File: src/rtl/vga_fb_pkg.sv
// Shared constants, FSM encoding and address helper for the framebuffer arbiter.
//   FB_W/FB_H/FB_SIZE/FB_AW : framebuffer geometry (160x120, 15-bit address)
//   *_DEF                   : default visible-window bounds in timing-generator counts
//   arb_state_e             : arbiter FSM states
//   xy_to_addr(y,x)         : row-major pixel address, y*160+x built from shifts
package vga_fb_pkg;

  localparam int unsigned FB_W    = 160;
  localparam int unsigned FB_H    = 120;
  localparam int unsigned FB_SIZE = FB_W * FB_H;
  localparam int unsigned FB_AW   = 15;

  localparam int unsigned H_START_DEF = 400;
  localparam int unsigned H_END_DEF   = 560;
  localparam int unsigned V_START_DEF = 221;
  localparam int unsigned V_END_DEF   = 341;

  typedef enum logic {
    IDLE  = 1'b0,
    CLEAR = 1'b1
  } arb_state_e;

  // 160 = 128 + 32, so the multiply collapses to two shifts and an add.
  function automatic logic [FB_AW-1:0] xy_to_addr(input logic [6:0] y, input logic [7:0] x);
    logic [FB_AW-1:0] yy;
    yy = {8'd0, y};
    return (yy << 7) + (yy << 5) + {7'd0, x};
  endfunction

endpackage

File: src/rtl/fb_write_fifo.sv
// Small synchronous FIFO buffering accepted pixel writes until a free RAM cycle.
//   clk, rst_n : clock, asynchronous active-low reset (empties the FIFO)
//   flush      : discard all entries on the next edge (takes priority over push/pop)
//   push, din  : write an entry (ignored when full)
//   pop, dout  : dout shows the head combinationally; pop advances it (ignored when empty)
//   full/empty : occupancy flags
module fb_write_fifo #(
  parameter int unsigned DEPTH = 4,
  parameter int unsigned WIDTH = 23
) (
  input  logic             clk,
  input  logic             rst_n,
  input  logic             flush,
  input  logic             push,
  input  logic             pop,
  input  logic [WIDTH-1:0] din,
  output logic [WIDTH-1:0] dout,
  output logic             full,
  output logic             empty
);

  localparam int unsigned PW = $clog2(DEPTH);

  logic [WIDTH-1:0] mem_q [DEPTH];
  // One extra pointer bit tells a full FIFO apart from an empty one.
  logic [PW:0] wptr_q, wptr_d;
  logic [PW:0] rptr_q, rptr_d;
  logic        do_push, do_pop;

  assign empty   = (wptr_q == rptr_q);
  assign full    = (wptr_q[PW] != rptr_q[PW]) && (wptr_q[PW-1:0] == rptr_q[PW-1:0]);
  assign do_push = push && !full;
  assign do_pop  = pop && !empty;
  assign dout    = mem_q[rptr_q[PW-1:0]];

  always_comb begin
    wptr_d = wptr_q;
    rptr_d = rptr_q;
    if (flush) begin
      wptr_d = '0;
      rptr_d = '0;
    end else begin
      if (do_push) wptr_d = wptr_q + 1'b1;
      if (do_pop)  rptr_d = rptr_q + 1'b1;
    end
  end

  always_ff @(posedge clk or negedge rst_n) begin
    if (!rst_n) begin
      wptr_q <= '0;
      rptr_q <= '0;
    end else begin
      wptr_q <= wptr_d;
      rptr_q <= rptr_d;
    end
  end

  // Storage needs no reset; the pointers define what is valid.
  always_ff @(posedge clk) begin
    if (do_push && !flush) mem_q[wptr_q[PW-1:0]] <= din;
  end

endmodule

File: src/rtl/vga_fb_arbiter.sv
// Single-port framebuffer arbiter: display fetch, buffered pixel writes and a
// full-screen clear engine share one synchronous RAM port.
//   clk_25, reset_n          : pixel clock, asynchronous active-low reset
//   h_count, v_count, bright : timing generator counts and registered visible flag
//   wr_valid/wr_ready, wr_x, wr_y, wr_data, wr_drop : pixel write requester
//   clear_req, clear_color, clear_busy, clear_done  : full-screen clear control
//   mem_addr, mem_we, mem_wdata, mem_rdata           : framebuffer RAM port
//   pixel_out                : pixel to the DAC (0 outside the visible area)
module vga_fb_arbiter
  import vga_fb_pkg::*;
#(
  parameter int unsigned PIX_W      = 8,
  parameter int unsigned FIFO_DEPTH = 4,
  parameter int unsigned H_START    = H_START_DEF,
  parameter int unsigned H_END      = H_END_DEF,
  parameter int unsigned V_START    = V_START_DEF,
  parameter int unsigned V_END      = V_END_DEF
) (
  input  logic             clk_25,
  input  logic             reset_n,
  input  logic [9:0]       h_count,
  input  logic [9:0]       v_count,
  input  logic             bright,
  input  logic             wr_valid,
  output logic             wr_ready,
  input  logic [7:0]       wr_x,
  input  logic [6:0]       wr_y,
  input  logic [PIX_W-1:0] wr_data,
  output logic             wr_drop,
  input  logic             clear_req,
  input  logic [PIX_W-1:0] clear_color,
  output logic             clear_busy,
  output logic             clear_done,
  output logic [FB_AW-1:0] mem_addr,
  output logic             mem_we,
  output logic [PIX_W-1:0] mem_wdata,
  input  logic [PIX_W-1:0] mem_rdata,
  output logic [PIX_W-1:0] pixel_out
);

  localparam int unsigned ENT_W = FB_AW + PIX_W;

  arb_state_e       state_q, state_d;
  logic [FB_AW-1:0] clr_addr_q, clr_addr_d;
  logic [PIX_W-1:0] clr_color_q, clr_color_d;
  logic             clr_done_q, clr_done_d;
  logic             wr_drop_q, wr_drop_d;

  logic             slot;
  logic [6:0]       dy;
  logic [7:0]       dx;
  logic [FB_AW-1:0] disp_addr;
  logic             in_range, accept;
  logic             fifo_push, fifo_pop, fifo_flush, fifo_full, fifo_empty;
  logic [ENT_W-1:0] fifo_din, fifo_dout;

  // Display slot: the RAM port belongs to the fetch path for every visible pixel.
  assign slot = (h_count >= 10'(H_START)) && (h_count < 10'(H_END)) &&
                (v_count >= 10'(V_START)) && (v_count < 10'(V_END));
  // Offsets only matter inside the slot, where they fit 8 and 7 bits.
  assign dx        = 8'(h_count - 10'(H_START));
  assign dy        = 7'(v_count - 10'(V_START));
  assign disp_addr = xy_to_addr(dy, dx);

  assign pixel_out = bright ? mem_rdata : '0;

  assign wr_ready  = !fifo_full && (state_q == IDLE) && !clear_req;
  assign accept    = wr_valid && wr_ready;
  assign in_range  = (wr_x < 8'(FB_W)) && (wr_y < 7'(FB_H));
  assign fifo_push = accept && in_range;
  assign fifo_din  = {xy_to_addr(wr_y, wr_x), wr_data};
  assign wr_drop_d = accept && !in_range;

  assign clear_busy = (state_q == CLEAR);
  assign clear_done = clr_done_q;
  assign wr_drop    = wr_drop_q;

  always_comb begin
    state_d     = state_q;
    clr_addr_d  = clr_addr_q;
    clr_color_d = clr_color_q;
    clr_done_d  = 1'b0;
    fifo_flush  = 1'b0;
    fifo_pop    = 1'b0;
    mem_we      = 1'b0;
    mem_addr    = '0;
    mem_wdata   = '0;

    if (state_q == IDLE && clear_req) begin
      // Queued writes would be overwritten by the clear, so drop them now.
      state_d     = CLEAR;
      clr_addr_d  = '0;
      clr_color_d = clear_color;
      fifo_flush  = 1'b1;
    end

    if (slot) begin
      mem_addr = disp_addr;
    end else if (state_q == CLEAR) begin
      mem_we    = 1'b1;
      mem_addr  = clr_addr_q;
      mem_wdata = clr_color_q;
      if (clr_addr_q == FB_AW'(FB_SIZE - 1)) begin
        state_d    = IDLE;
        clr_addr_d = '0;
        clr_done_d = 1'b1;
      end else begin
        clr_addr_d = clr_addr_q + 1'b1;
      end
    end else if (!fifo_empty && !clear_req) begin
      // A clear starting this cycle flushes the FIFO, so its head is not written.
      fifo_pop  = 1'b1;
      mem_we    = 1'b1;
      mem_addr  = fifo_dout[ENT_W-1:PIX_W];
      mem_wdata = fifo_dout[PIX_W-1:0];
    end
  end

  always_ff @(posedge clk_25 or negedge reset_n) begin
    if (!reset_n) begin
      state_q     <= IDLE;
      clr_addr_q  <= '0;
      clr_color_q <= '0;
      clr_done_q  <= 1'b0;
      wr_drop_q   <= 1'b0;
    end else begin
      state_q     <= state_d;
      clr_addr_q  <= clr_addr_d;
      clr_color_q <= clr_color_d;
      clr_done_q  <= clr_done_d;
      wr_drop_q   <= wr_drop_d;
    end
  end

  fb_write_fifo #(
    .DEPTH (FIFO_DEPTH),
    .WIDTH (ENT_W)
  ) u_fifo (
    .clk   (clk_25),
    .rst_n (reset_n),
    .flush (fifo_flush),
    .push  (fifo_push),
    .pop   (fifo_pop),
    .din   (fifo_din),
    .dout  (fifo_dout),
    .full  (fifo_full),
    .empty (fifo_empty)
  );

endmodule

File: config.mk
export PLATFORM = asap7
export DESIGN_NAME = vga_fb_arbiter
export DESIGN_NICKNAME = d
export VERILOG_FILES = /design/src/rtl/vga_fb_pkg.sv /design/src/rtl/fb_write_fifo.sv /design/src/rtl/vga_fb_arbiter.sv
export SDC_FILE = /design/constraint.sdc
export NUM_CORES = 1
export LEC_CHECK = 0
export BUFFER_PORTS_ARGS = -buffer_cell BUFx2_ASAP7_75t_R
export CAP_MARGIN = 20
export CELL_PAD_IN_SITES_DETAIL_PLACEMENT = 0
export CELL_PAD_IN_SITES_GLOBAL_PLACEMENT = 1
export CORE_ASPECT_RATIO = 0.9
export CORE_MARGIN = 3
export CORE_UTILIZATION = 50
export CORNER = TC
export CTS_CLUSTER_SIZE = 40
export DETAILED_ROUTE_END_ITERATION = 16
export PLACE_DENSITY_LB_ADDON = 0.1
export SYNTH_ARGS = -nofsm -noshare
export SYNTH_HDL_FRONTEND = slang
export SYNTH_SLANG_ARGS = --single-unit
File: constraint.sdc
# times in ps, capacitances in fF
create_clock -name clk_25 -period 1350 [get_ports clk_25]
set_input_delay 202.5 -clock clk_25 [delete_from_list [all_inputs] [get_ports clk_25]]
set_output_delay 202.5 -clock clk_25 [all_outputs]
set_load 2 [all_outputs]
==> results of run 1 <==
-- worst max path at each step --
stage | from | end | slack [ps] | cells past startpoint
2_1_floorplan | v_count[1] | mem_addr[11] | 548 | 12
3_3_place_gp | v_count[0] | mem_addr[11] | 520 | 12
3_5_place_dp | v_count[0] | mem_addr[11] | 516 | 12
4_1_cts | v_count[0] | mem_addr[13] | 515 | 12
5_1_grt | v_count[0] | mem_addr[13] | 497 | 12
6_report | v_count[0] | mem_addr[13] | 515 | 12
-- flip-flops by register name (all words and copies together) (netlist names) --
register       flops
u_fifo.wptr_q      3
u_fifo.mem_q      92
clr_color_q        8
clear_busy         1
clear_done         1
u_fifo.rptr_q      3
wr_drop            1
clr_addr_q        15
-- power breakdown --
part	internal, mW	switching [mW]
Clock	0.0807	0.0524
Sequential	0.105	0.00386
Combinational	0.0284	0.0274
-- critical path, cell delays in order --
cell     delay [ps]
BUFx2            43
OAI21x1          46
NAND2x1          22
FAx1             82
OA21x2           29
OA211x2          40
AO21x1           25
AND4x1           26
OR3x1            32
AO32x1           29
AO32x1           32
BUFx2            23
-- final cells by class --
cell class                      instances  area, um2  area share [%]
Tie cell                               32       1.40            1.10
Timing Repair Buffer                  104       7.71            6.05
Clock inverter                         10       1.71            1.34
Tap cell                              104       3.03            2.38
Sequential cell                       124       39.0            30.5
Clock buffer                           22       4.87            3.82
Inverter                              104       4.55            3.57
Multi-Input combinational cell        646       65.4            51.2
-- cell families after synthesis --
family | share of synthesized area [%]
compound gates | 26.7
fa+ha+maj | 1.60
other cells | 0.0385
simple gates | 24.2
xor+xnor | 4.94
flops | 34.3
buf+inv | 8.17
-- cells in the final DEF, fill, tap and decap left out, types with 11 or more instances in the layout --
cell type,synthesis,routed
AO221x1,15,15
OR2x2,14,14
AOI21x1,15,15
DFFHQNx1,92,92
BUFx2,65,100
NOR2x1,61,61
OA211x2,52,52
NAND2x1,76,76
XNOR2x2,24,24
OR3x1,24,24
TIEHIx1,1,32
AO21x1,133,133
BUFx10,0,16
AND2x2,70,70
OA21x2,53,53
XOR2x2,11,11
OR4x1,11,11
DFFASRHQNx1,32,32
INVx1,104,104
AND3x1,36,36
-- per-stage QoR --
step	hold WS, ps	area, um2
floorplan	53.4	115
global placement	54.5	121
detailed placement	55.0	121
CTS	55.0	128
global route	56.8	128
finish	55.0	128
-- metal layers --
| layer | vias to the layer above | share of wire (%) |
|---|---|---|
| M1 | 3312 | - |
| M7 | - | 0 |
| M4 | 77 | 8.9 |
| M6 | 0 | 0 |
| M2 | 4504 | 42 |
| M3 | 408 | 44 |
| M5 | 4 | 5.3 |
==> impl_metrics.env, run 1 <==
export IMPL_outcome="finished clean"
export IMPL_max_cap_violations=0
export IMPL_fin_nets=1100
export IMPL_gp_congestion=0.541
export IMPL_cts_setup_buffers=0
export IMPL_drive_above_1_share_pct=35.3
export IMPL_m2Wirelength_um=1080
export IMPL_whs_path_depth=1
export IMPL_final_cells=1146
export IMPL_grtUsageTotal_pct=6.89
export IMPL_fin_ws_ps=515
export IMPL_max_slew_margin_pct=17.0
export IMPL_grtUsagem4_pct=2.24
export IMPL_antenna_left=0
export IMPL_maxSlewViolCount=0
export IMPL_power_density_nw_per_um2=2340
export IMPL_finalCritPeriodShare_pct=61.8
export IMPL_period_needed_ps=835
export IMPL_finalClockSkew_ps=7.67
export IMPL_wl_per_cell_um=2.27
export IMPL_grt_pass1_wl_um=3960
export IMPL_vias=8305
export IMPL_rsz0062_at_grt="no"
export IMPL_synth_async_reset_ratio_pct=25.8
export IMPL_drt_pass1_iter_count=3
export IMPL_grt_ovfl_total=0
export IMPL_p_total_uw=298
export IMPL_use_m2_pct=16.7
export IMPL_top_usage_layer="M2"
export IMPL_postSynthCellCount=940
export IMPL_r2r_start="u_fifo.rptr_q[1]$_DFFE_PN0P_"
export IMPL_final_util_pct=57.4
export IMPL_io_pins=100
export IMPL_syn_avg_cell_area_um2=0.121
export IMPL_die_area_um2=444
export IMPL_syn2layout_area_growth_pct=12.3
export IMPL_yosys_warnings=1
export IMPL_htreeDepth=4
export IMPL_setup_violations=0
export IMPL_syn_area_um2=114
export IMPL_diodes=0
export IMPL_place_inst=1114
export IMPL_clockRootBuffer="BUFx4"
export IMPL_cts_resized=0
export IMPL_hold_class="reg -> reg"
export IMPL_dp_hpwl_um=1880
export IMPL_synth_area_leader_cell="DFFHQNx1"
export IMPL_dr_wl_m4_um=231
export IMPL_worstSetupStartpointType="input port"
export IMPL_synth_cell_types=34
export IMPL_netlist_top_cells_area="DFFHQNx1, DFFASRHQNx1, AO21x1"
export IMPL_grt_use_m3_pct=12.2
export IMPL_portBuffers=99
export IMPL_initial_core_util_pct=51.2
export IMPL_critPathKind="in -> out"
export IMPL_yosys_top_cells_count="AO21x1, INVx1, DFFHQNx1, NAND2x1, AND2x2"
export IMPL_rows=52
export IMPL_finalSetupTns_ps=0
export IMPL_rrSetupSlack_ps=848
export IMPL_clkTransAtPathRegs_ps=16
export IMPL_max_clock_path_buffers=2
export IMPL_dr_wl_m3_um=1140
export IMPL_vias_per_cell=7.25
export IMPL_clk_latency_ps=85
export IMPL_ir_drop_mv=1.08
export IMPL_grt_max_degree=95
export IMPL_finalHoldViolCount=0
export IMPL_arrival_ps=632
export IMPL_die_x_um=21.9
export IMPL_cp_end_kind="output pin"
export IMPL_cts_tree="done"
export IMPL_grt_pass1_vias=7297
export IMPL_drt_iter0_markers=248
export IMPL_timing_rr_end="u_fifo.mem_q[2][2]$_DFFE_PP_"
export IMPL_core_um2=222
export IMPL_ys_seq_area_share_pct=34.3
export IMPL_synth_top_cell_area_share_pct=23.6
export IMPL_cts_sinks=124
export IMPL_worst_slew_pin_slew_ps=266
export IMPL_crit_fanout=21
export IMPL_num_fill_cells=1222
export IMPL_die_height_um=20.3
export IMPL_ys_flop_type="DFFHQNx1"
export IMPL_hold_buffers=0
export IMPL_synth_most_common_cell="AO21x1"
export IMPL_drc=0
export IMPL_dpl_worst_slack_ps=516
export IMPL_wl_um=2600
export IMPL_min_to="u_fifo.mem_q[1][14]$_DFFE_PP_"
export IMPL_cts_buffers=17
export IMPL_max_freq_mhz=1200
export IMPL_r2r_cells=8
export IMPL_critPathRequiredTime_ps=1148
export IMPL_min_from="u_fifo.mem_q[1][14]$_DFFE_PP_"
export IMPL_synth_seq_cells=124
export IMPL_p_leak_nw=122
No activity file was read; power rests on OpenSTA's default activity.
==> run 2, diff against run 1 <==
--- a/config.mk
+++ b/config.mk
@@ -11,7 +11,7 @@
 export CELL_PAD_IN_SITES_GLOBAL_PLACEMENT = 1
 export CORE_ASPECT_RATIO = 0.9
 export CORE_MARGIN = 3
-export CORE_UTILIZATION = 50
+export CORE_UTILIZATION = 47
 export CORNER = TC
 export CTS_CLUSTER_SIZE = 40
 export DETAILED_ROUTE_END_ITERATION = 16
==> constraint.sdc (replaced) <==
# times in ps, capacitances in fF
create_clock -name clk_25 -period 830 [get_ports clk_25]
set_input_delay 124.5 -clock clk_25 [delete_from_list [all_inputs] [get_ports clk_25]]
set_output_delay 124.5 -clock clk_25 [all_outputs]
set_load 2 [all_outputs]
==> impl_metrics.env, run 2 (synthesis results as in run 1) <==
export IMPL_vias=8283
export IMPL_cts_sinks=124
export IMPL_clockRootBuffer="BUFx4"
export IMPL_max_freq_mhz=1480
export IMPL_max_cap_violations=0
export IMPL_p_leak_nw=122
export IMPL_drt_iter0_markers=202
export IMPL_cts_buffers=17
export IMPL_dp_hpwl_um=1940
export IMPL_critPathRequiredTime_ps=706
export IMPL_syn2layout_area_growth_pct=12.2
export IMPL_cts_tree="done"
export IMPL_worstSetupStartpointType="input port"
export IMPL_grt_ovfl_total=0
export IMPL_period_needed_ps=677
export IMPL_timing_rr_end="u_fifo.wptr_q[2]$_DFFE_PN0P_"
export IMPL_finalSetupTns_ps=0
export IMPL_worst_slew_pin_slew_ps=239
export IMPL_hold_buffers=0
export IMPL_power_density_nw_per_um2=3730
export IMPL_io_pins=100
export IMPL_worstPathCellList="BUFx2 > OR3x1 > NAND2x1 > FAx1 > OA21x2 > OA211x2 > AO31x2 > AND4x1 > OR2x2 > XNOR2x2 > AO221x1 > BUFx2"
export IMPL_antenna_left=0
export IMPL_rrSetupSlack_ps=293
export IMPL_hold_class="reg -> reg"
export IMPL_largest_reg_flops=92
export IMPL_finalHoldViolCount=0
export IMPL_max_slew_margin_pct=25.3
export IMPL_grt_pass1_vias=7275
export IMPL_setup_violations=0
export IMPL_clkTransAtPathRegs_ps=16
export IMPL_ir_drop_mv=2.18
export IMPL_final_util_pct=54.5
export IMPL_fin_nets=1100
export IMPL_max_stage_delay_ps=73
export IMPL_finalCritPeriodShare_pct=81.6
export IMPL_num_fill_cells=1350
export IMPL_maxSlewViolCount=0
export IMPL_portBuffers=99
export IMPL_drc=0
export IMPL_grt_pass1_wl_um=4030
export IMPL_cts_setup_buffers=0
export IMPL_rsz0062_at_grt="no"
export IMPL_gp_congestion=0.543
export IMPL_crit_path_frequent_cell="BUFx2"
export IMPL_multi_input_area_um2=65.4
export IMPL_core_um2=234
export IMPL_most_common_layout_cells="AO21x1, INVx1, BUFx2"
export IMPL_grt_max_degree=95
export IMPL_cp_end_kind="output pin"
export IMPL_final_common_cell="AO21x1"
export IMPL_htreeDepth=4
export IMPL_rows=53
export IMPL_initial_core_util_pct=48.5
export IMPL_endpoint="mem_addr[11]"
export IMPL_arrival_ps=553
export IMPL_drive_above_1_share_pct=35.3
export IMPL_seqCellArea_um2=39.0
export IMPL_die_x_um=22.4
export IMPL_die_area_um2=465
export IMPL_wl_per_cell_um=2.31
export IMPL_drt_pass1_iter_count=4
export IMPL_clk_latency_ps=85
export IMPL_critPathSlowestCell="FAx1"
export IMPL_wl_um=2650
export IMPL_critPathKind="in -> out"
export IMPL_r2r_start="u_fifo.rptr_q[0]$_DFFE_PN0P_"
export IMPL_r2r_cells=7
export IMPL_outcome="finished clean"
export IMPL_finalClockSkew_ps=7.96
export IMPL_die_height_um=20.8
export IMPL_grtUsageTotal_pct=6.76
export IMPL_diodes=0
export IMPL_max_clock_path_buffers=2
export IMPL_cts_resized=0
export IMPL_critical_path_startpoint="v_count[0]"
export IMPL_crit_fanout=21
export IMPL_vias_per_cell=7.22
==> run 2: critical path, delay by kind of cell <==
kind | cells | cell delay [ps]
adder cells (fa/ha/maj) | 1 | 73
AO/OA/AOI/OAI | 4 | 110
AND/OR/NAND/NOR | 4 | 141
XOR/XNOR | 1 | 34
buffers and inverters | 2 | 66
==> run 2: area by class of cell <==
cell class / count / area share, %
clock buffer: 19 / 3.33
clock inverter: 13 / 1.75
inverter: 104 / 3.57
multi-input combinational: 646 / 51.2
sequential: 124 / 30.5
tap: 106 / 2.42
tie: 32 / 1.10
timing repair buffer: 104 / 6.05
==> run 2: how the worst min path moves through the flow <==
stage	startpoint	endpoint	slack, ps	cells after the start
2_1_floorplan	u_fifo.mem_q[2][14]$_DFFE_PP_	u_fifo.mem_q[2][14]$_DFFE_PP_	53	1
3_3_place_gp	u_fifo.mem_q[2][17]$_DFFE_PP_	u_fifo.mem_q[2][17]$_DFFE_PP_	55	1
3_5_place_dp	u_fifo.mem_q[1][13]$_DFFE_PP_	u_fifo.mem_q[1][13]$_DFFE_PP_	55	1
4_1_cts	u_fifo.mem_q[1][13]$_DFFE_PP_	u_fifo.mem_q[1][13]$_DFFE_PP_	55	1
5_1_grt	u_fifo.mem_q[1][13]$_DFFE_PP_	u_fifo.mem_q[1][13]$_DFFE_PP_	56	1
6_report	u_fifo.mem_q[1][13]$_DFFE_PP_	u_fifo.mem_q[1][13]$_DFFE_PP_	55	1
==> run 2: routing by layer <==
| layer | vias up | track usage [%] | part of all wire [%] | wire [um] |
|---|---|---|---|---|
| M2 | 4505 | 15.7 | 41 | 1100 |
| M1 | 3312 | - | - | - |
| M4 | 78 | 2.37 | 8.7 | 230 |
| M3 | 388 | 12.3 | 45 | 1180 |
| M6 | 0 | 0 | 0 | 0 |
| M5 | 0 | 2.62 | 5.3 | 141 |
| M7 | - | 0 | 0 | 0 |
==> run 2: power breakdown <==
group          internal [mW]  switching [mW]
Clock                  0.119          0.0893
Sequential             0.171         0.00635
Combinational         0.0462          0.0449
==> run 2: stage by stage <==
step | instance area [um2] | worst slack, ps | power [mW] | hold WS, ps | std cells
floorplan | 115 | 184 | 0.253 | 53.4 | 971
global placement | 121 | 156 | 0.275 | 54.6 | 1116
detailed placement | 121 | 156 | 0.274 | 55.0 | 1116
CTS | 128 | 156 | 0.479 | 54.9 | 1148
global route | 128 | 141 | 0.489 | 55.9 | 1148
finish | 128 | 153 | 0.476 | 54.6 | 1148
==> run 3, diff against run 2 <==
--- a/config.mk
+++ b/config.mk
@@ -5,13 +5,14 @@
 export SDC_FILE = /design/constraint.sdc
 export NUM_CORES = 1
 export LEC_CHECK = 0
+export ABC_AREA = 1
 export BUFFER_PORTS_ARGS = -buffer_cell BUFx2_ASAP7_75t_R
 export CAP_MARGIN = 20
 export CELL_PAD_IN_SITES_DETAIL_PLACEMENT = 0
 export CELL_PAD_IN_SITES_GLOBAL_PLACEMENT = 1
 export CORE_ASPECT_RATIO = 0.9
 export CORE_MARGIN = 3
-export CORE_UTILIZATION = 47
+export CORE_UTILIZATION = 46
 export CORNER = TC
 export CTS_CLUSTER_SIZE = 40
 export DETAILED_ROUTE_END_ITERATION = 16
==> constraint.sdc (replaced) <==
# times in ps, capacitances in fF
create_clock -name clk_25 -period 680 [get_ports clk_25]
set_input_delay 102 -clock clk_25 [delete_from_list [all_inputs] [get_ports clk_25]]
set_output_delay 102 -clock clk_25 [all_outputs]
set_load 2 [all_outputs]
==> impl_metrics.env, run 3 <==
export IMPL_yosys_top_cells_count="INVx1, AO21x1, DFFHQNx1, NOR2x1, AND3x1"
export IMPL_vias=7840
export IMPL_critical_path_startpoint="v_count[0]"
export IMPL_io_pins=100
export IMPL_wl_per_cell_um=2.36
export IMPL_wl_um=2630
export IMPL_synth_most_common_cell="INVx1"
export IMPL_synth_cell_types=38
export IMPL_largest_reg_flops=92
export IMPL_die_area_um2=454
export IMPL_hold_class="in -> reg"
export IMPL_crit_fanout=16
export IMPL_grt_pass1_vias=6883
export IMPL_grtUsagem4_pct=2.58
export IMPL_r2r_cells=10
export IMPL_synth_area_leader_cell="DFFHQNx1"
export IMPL_synth_async_reset_ratio_pct=25.8
export IMPL_outcome="finished clean"
export IMPL_clkTransAtPathRegs_ps=15
export IMPL_dpl_worst_slack_ps=83.8
export IMPL_grt_ovfl_total=0
export IMPL_syn_avg_cell_area_um2=0.122
export IMPL_cts_setup_buffers=0
export IMPL_syn2layout_area_growth_pct=15.0
export IMPL_timing_rr_end="u_fifo.mem_q[0][21]$_DFFE_PP_"
export IMPL_setup_violations=0
export IMPL_finalClockSkew_ps=6.63
export IMPL_finalSetupTns_ps=0
export IMPL_arrival_ps=497
export IMPL_finalHoldViolCount=0
export IMPL_r2r_start="clear_busy$_DFF_PN0_"
export IMPL_grt_max_degree=33
export IMPL_grtUsageTotal_pct=6.85
export IMPL_max_clock_path_buffers=2
export IMPL_grt_use_m3_pct=12.8
export IMPL_portBuffers=99
export IMPL_p_leak_nw=105
export IMPL_synth_top_cell_area_share_pct=24.9
export IMPL_dr_wl_m3_um=1190
export IMPL_dr_wl_m4_um=249
export IMPL_cts_buffers=17
export IMPL_core_um2=226
export IMPL_cts_tree="done"
export IMPL_antenna_left=0
export IMPL_max_freq_mhz=1670
export IMPL_critPathKind="in -> out"
export IMPL_drt_iter0_markers=154
export IMPL_diodes=0
export IMPL_num_fill_cells=1323
export IMPL_vias_per_cell=7.01
export IMPL_clk_latency_ps=85
export IMPL_ir_drop_mv=2.71
export IMPL_postSynthCellCount=887
export IMPL_dp_hpwl_um=1940
export IMPL_die_x_um=22.1
export IMPL_most_common_layout_cells="INVx1, AO21x1, BUFx2"
export IMPL_ys_flop_type="DFFHQNx1"
export IMPL_netlist_top_cells_area="DFFHQNx1, DFFASRHQNx1, AO21x1"
export IMPL_drc=0
export IMPL_cts_resized=0
export IMPL_critPathRequiredTime_ps=578
export IMPL_cts_sinks=124
export IMPL_top_usage_layer="M2"
export IMPL_final_common_cell="INVx1"
export IMPL_drt_pass1_iter_count=4
export IMPL_synth_seq_cells=124
export IMPL_initial_core_util_pct=47.7
export IMPL_ys_seq_area_share_pct=36.1
export IMPL_cp_end_kind="output pin"
export IMPL_max_slew_margin_pct=45.5
export IMPL_rrSetupSlack_ps=188
export IMPL_hold_buffers=0
export IMPL_finalCritPeriodShare_pct=88.1
export IMPL_die_height_um=20.5
export IMPL_max_cap_violations=0
export IMPL_power_density_nw_per_um2=5960
export IMPL_fin_nets=1072
export IMPL_worstSetupStartpointType="input port"
export IMPL_rows=52
export IMPL_clockRootBuffer="BUFx4"
export IMPL_endpoint="mem_addr[5]"
export IMPL_period_needed_ps=599
export IMPL_grt_pass1_wl_um=3930
export IMPL_m2Wirelength_um=1110
export IMPL_rsz0062_at_grt="no"
export IMPL_drive_above_1_share_pct=27.3
export IMPL_maxSlewViolCount=0
export IMPL_htreeDepth=4
export IMPL_p_total_uw=739
export IMPL_gp_congestion=0.557
export IMPL_fin_ws_ps=81.2
export IMPL_use_m2_pct=16.4
export IMPL_yosys_warnings=1
export IMPL_syn_area_um2=108
export IMPL_worst_slew_pin_slew_ps=174
==> run 3: cell count changes in the layout (fill, tap and decap cells not counted), sizes merged, moves of 14 or more <==
cell,delta
INV,+43
XOR2,+17
XNOR2,-16
NOR2,+29
OA211,-47
AND3,+27
AND2,-36
OAI21,+22
NAND2,-36
AOI22,+14
==> run 3: worst max-delay path: stages <==
cell and delay (ps):
BUFx2 28, OAI21x1 45, OAI21x1 29, INVx2 19, OR3x1 18, OA21x2 25, NOR2x2 14, BUFx3 39
INVx1 77, NOR3x1 34, AOI21x1 21, OAI21x1 13, BUFx2 24
==> run 3: cell type report <==
| type | instances | area, um2 | share of cell area (%) |
|---|---|---|---|
| Clock buffer | 23 | 5.44 | 4.39 |
| Clock inverter | 9 | 1.79 | 1.45 |
| Inverter | 151 | 6.74 | 5.43 |
| Multi-Input combinational cell | 567 | 58.6 | 47.3 |
| Sequential cell | 124 | 39.0 | 31.4 |
| Tap cell | 104 | 3.03 | 2.45 |
| Tie cell | 32 | 1.40 | 1.13 |
| Timing Repair Buffer | 108 | 8.00 | 6.46 |
==> run 3: kinds of logic (layout without fill, tap and decap cells) <==
kind of cell	Yosys count	in the layout	share of synthesized area, %
other	1	32	0.0406
and+or+nand+nor	247	247	20.8
adders and majority gates	7	7	1.33
DFF	124	124	36.1
AOI/OAI and AO/OA	277	277	26.9
buffers and inverters	195	291	9.45
xor gates and xnor gates	36	36	5.37
==> run 3: layer usage <==
metal	part of all wire (%)	vias to the layer above
M3	45	384
M2	42	4285
M7	0	-
M1	-	3097
M6	0	0
M4	9.5	72
M5	3.0	2
==> run 3: worst min path at each step <==
stage,startpoint,end,depth (start not counted)
after floorplan,u_fifo.mem_q[2][19]$_DFFE_PP_,u_fifo.mem_q[2][19]$_DFFE_PP_,2
after global placement,u_fifo.mem_q[3][17]$_DFFE_PP_,u_fifo.mem_q[3][17]$_DFFE_PP_,2
after detailed placement,u_fifo.mem_q[3][0]$_DFFE_PP_,u_fifo.mem_q[3][0]$_DFFE_PP_,2
after CTS,wr_valid,wr_drop$_DFF_PN0_,2
after global routing,wr_valid,wr_drop$_DFF_PN0_,2
final,wr_valid,wr_drop$_DFF_PN0_,2
==> run 3: power breakdown <==
group | switching [mW] | leakage, nW | internal (mW)
sequential | 0.0155 | 25.4 | 0.231
clock | 0.104 | 9.51 | 0.178
combinational | 0.111 | 70.4 | 0.0981
total | 0.231 | 105 | 0.508
==> run 3: through the flow <==
stage               util [%]  cells  hold slack (ps)  cell area [um2]
floorplan                  -    918             63.2              109
global placement        51.7   1086             64.5              117
detailed placement      51.7   1086             64.7              117
CTS                     54.9   1118             36.1              124
global route            54.9   1118             34.7              124
finish                  54.9   1118             38.6              124
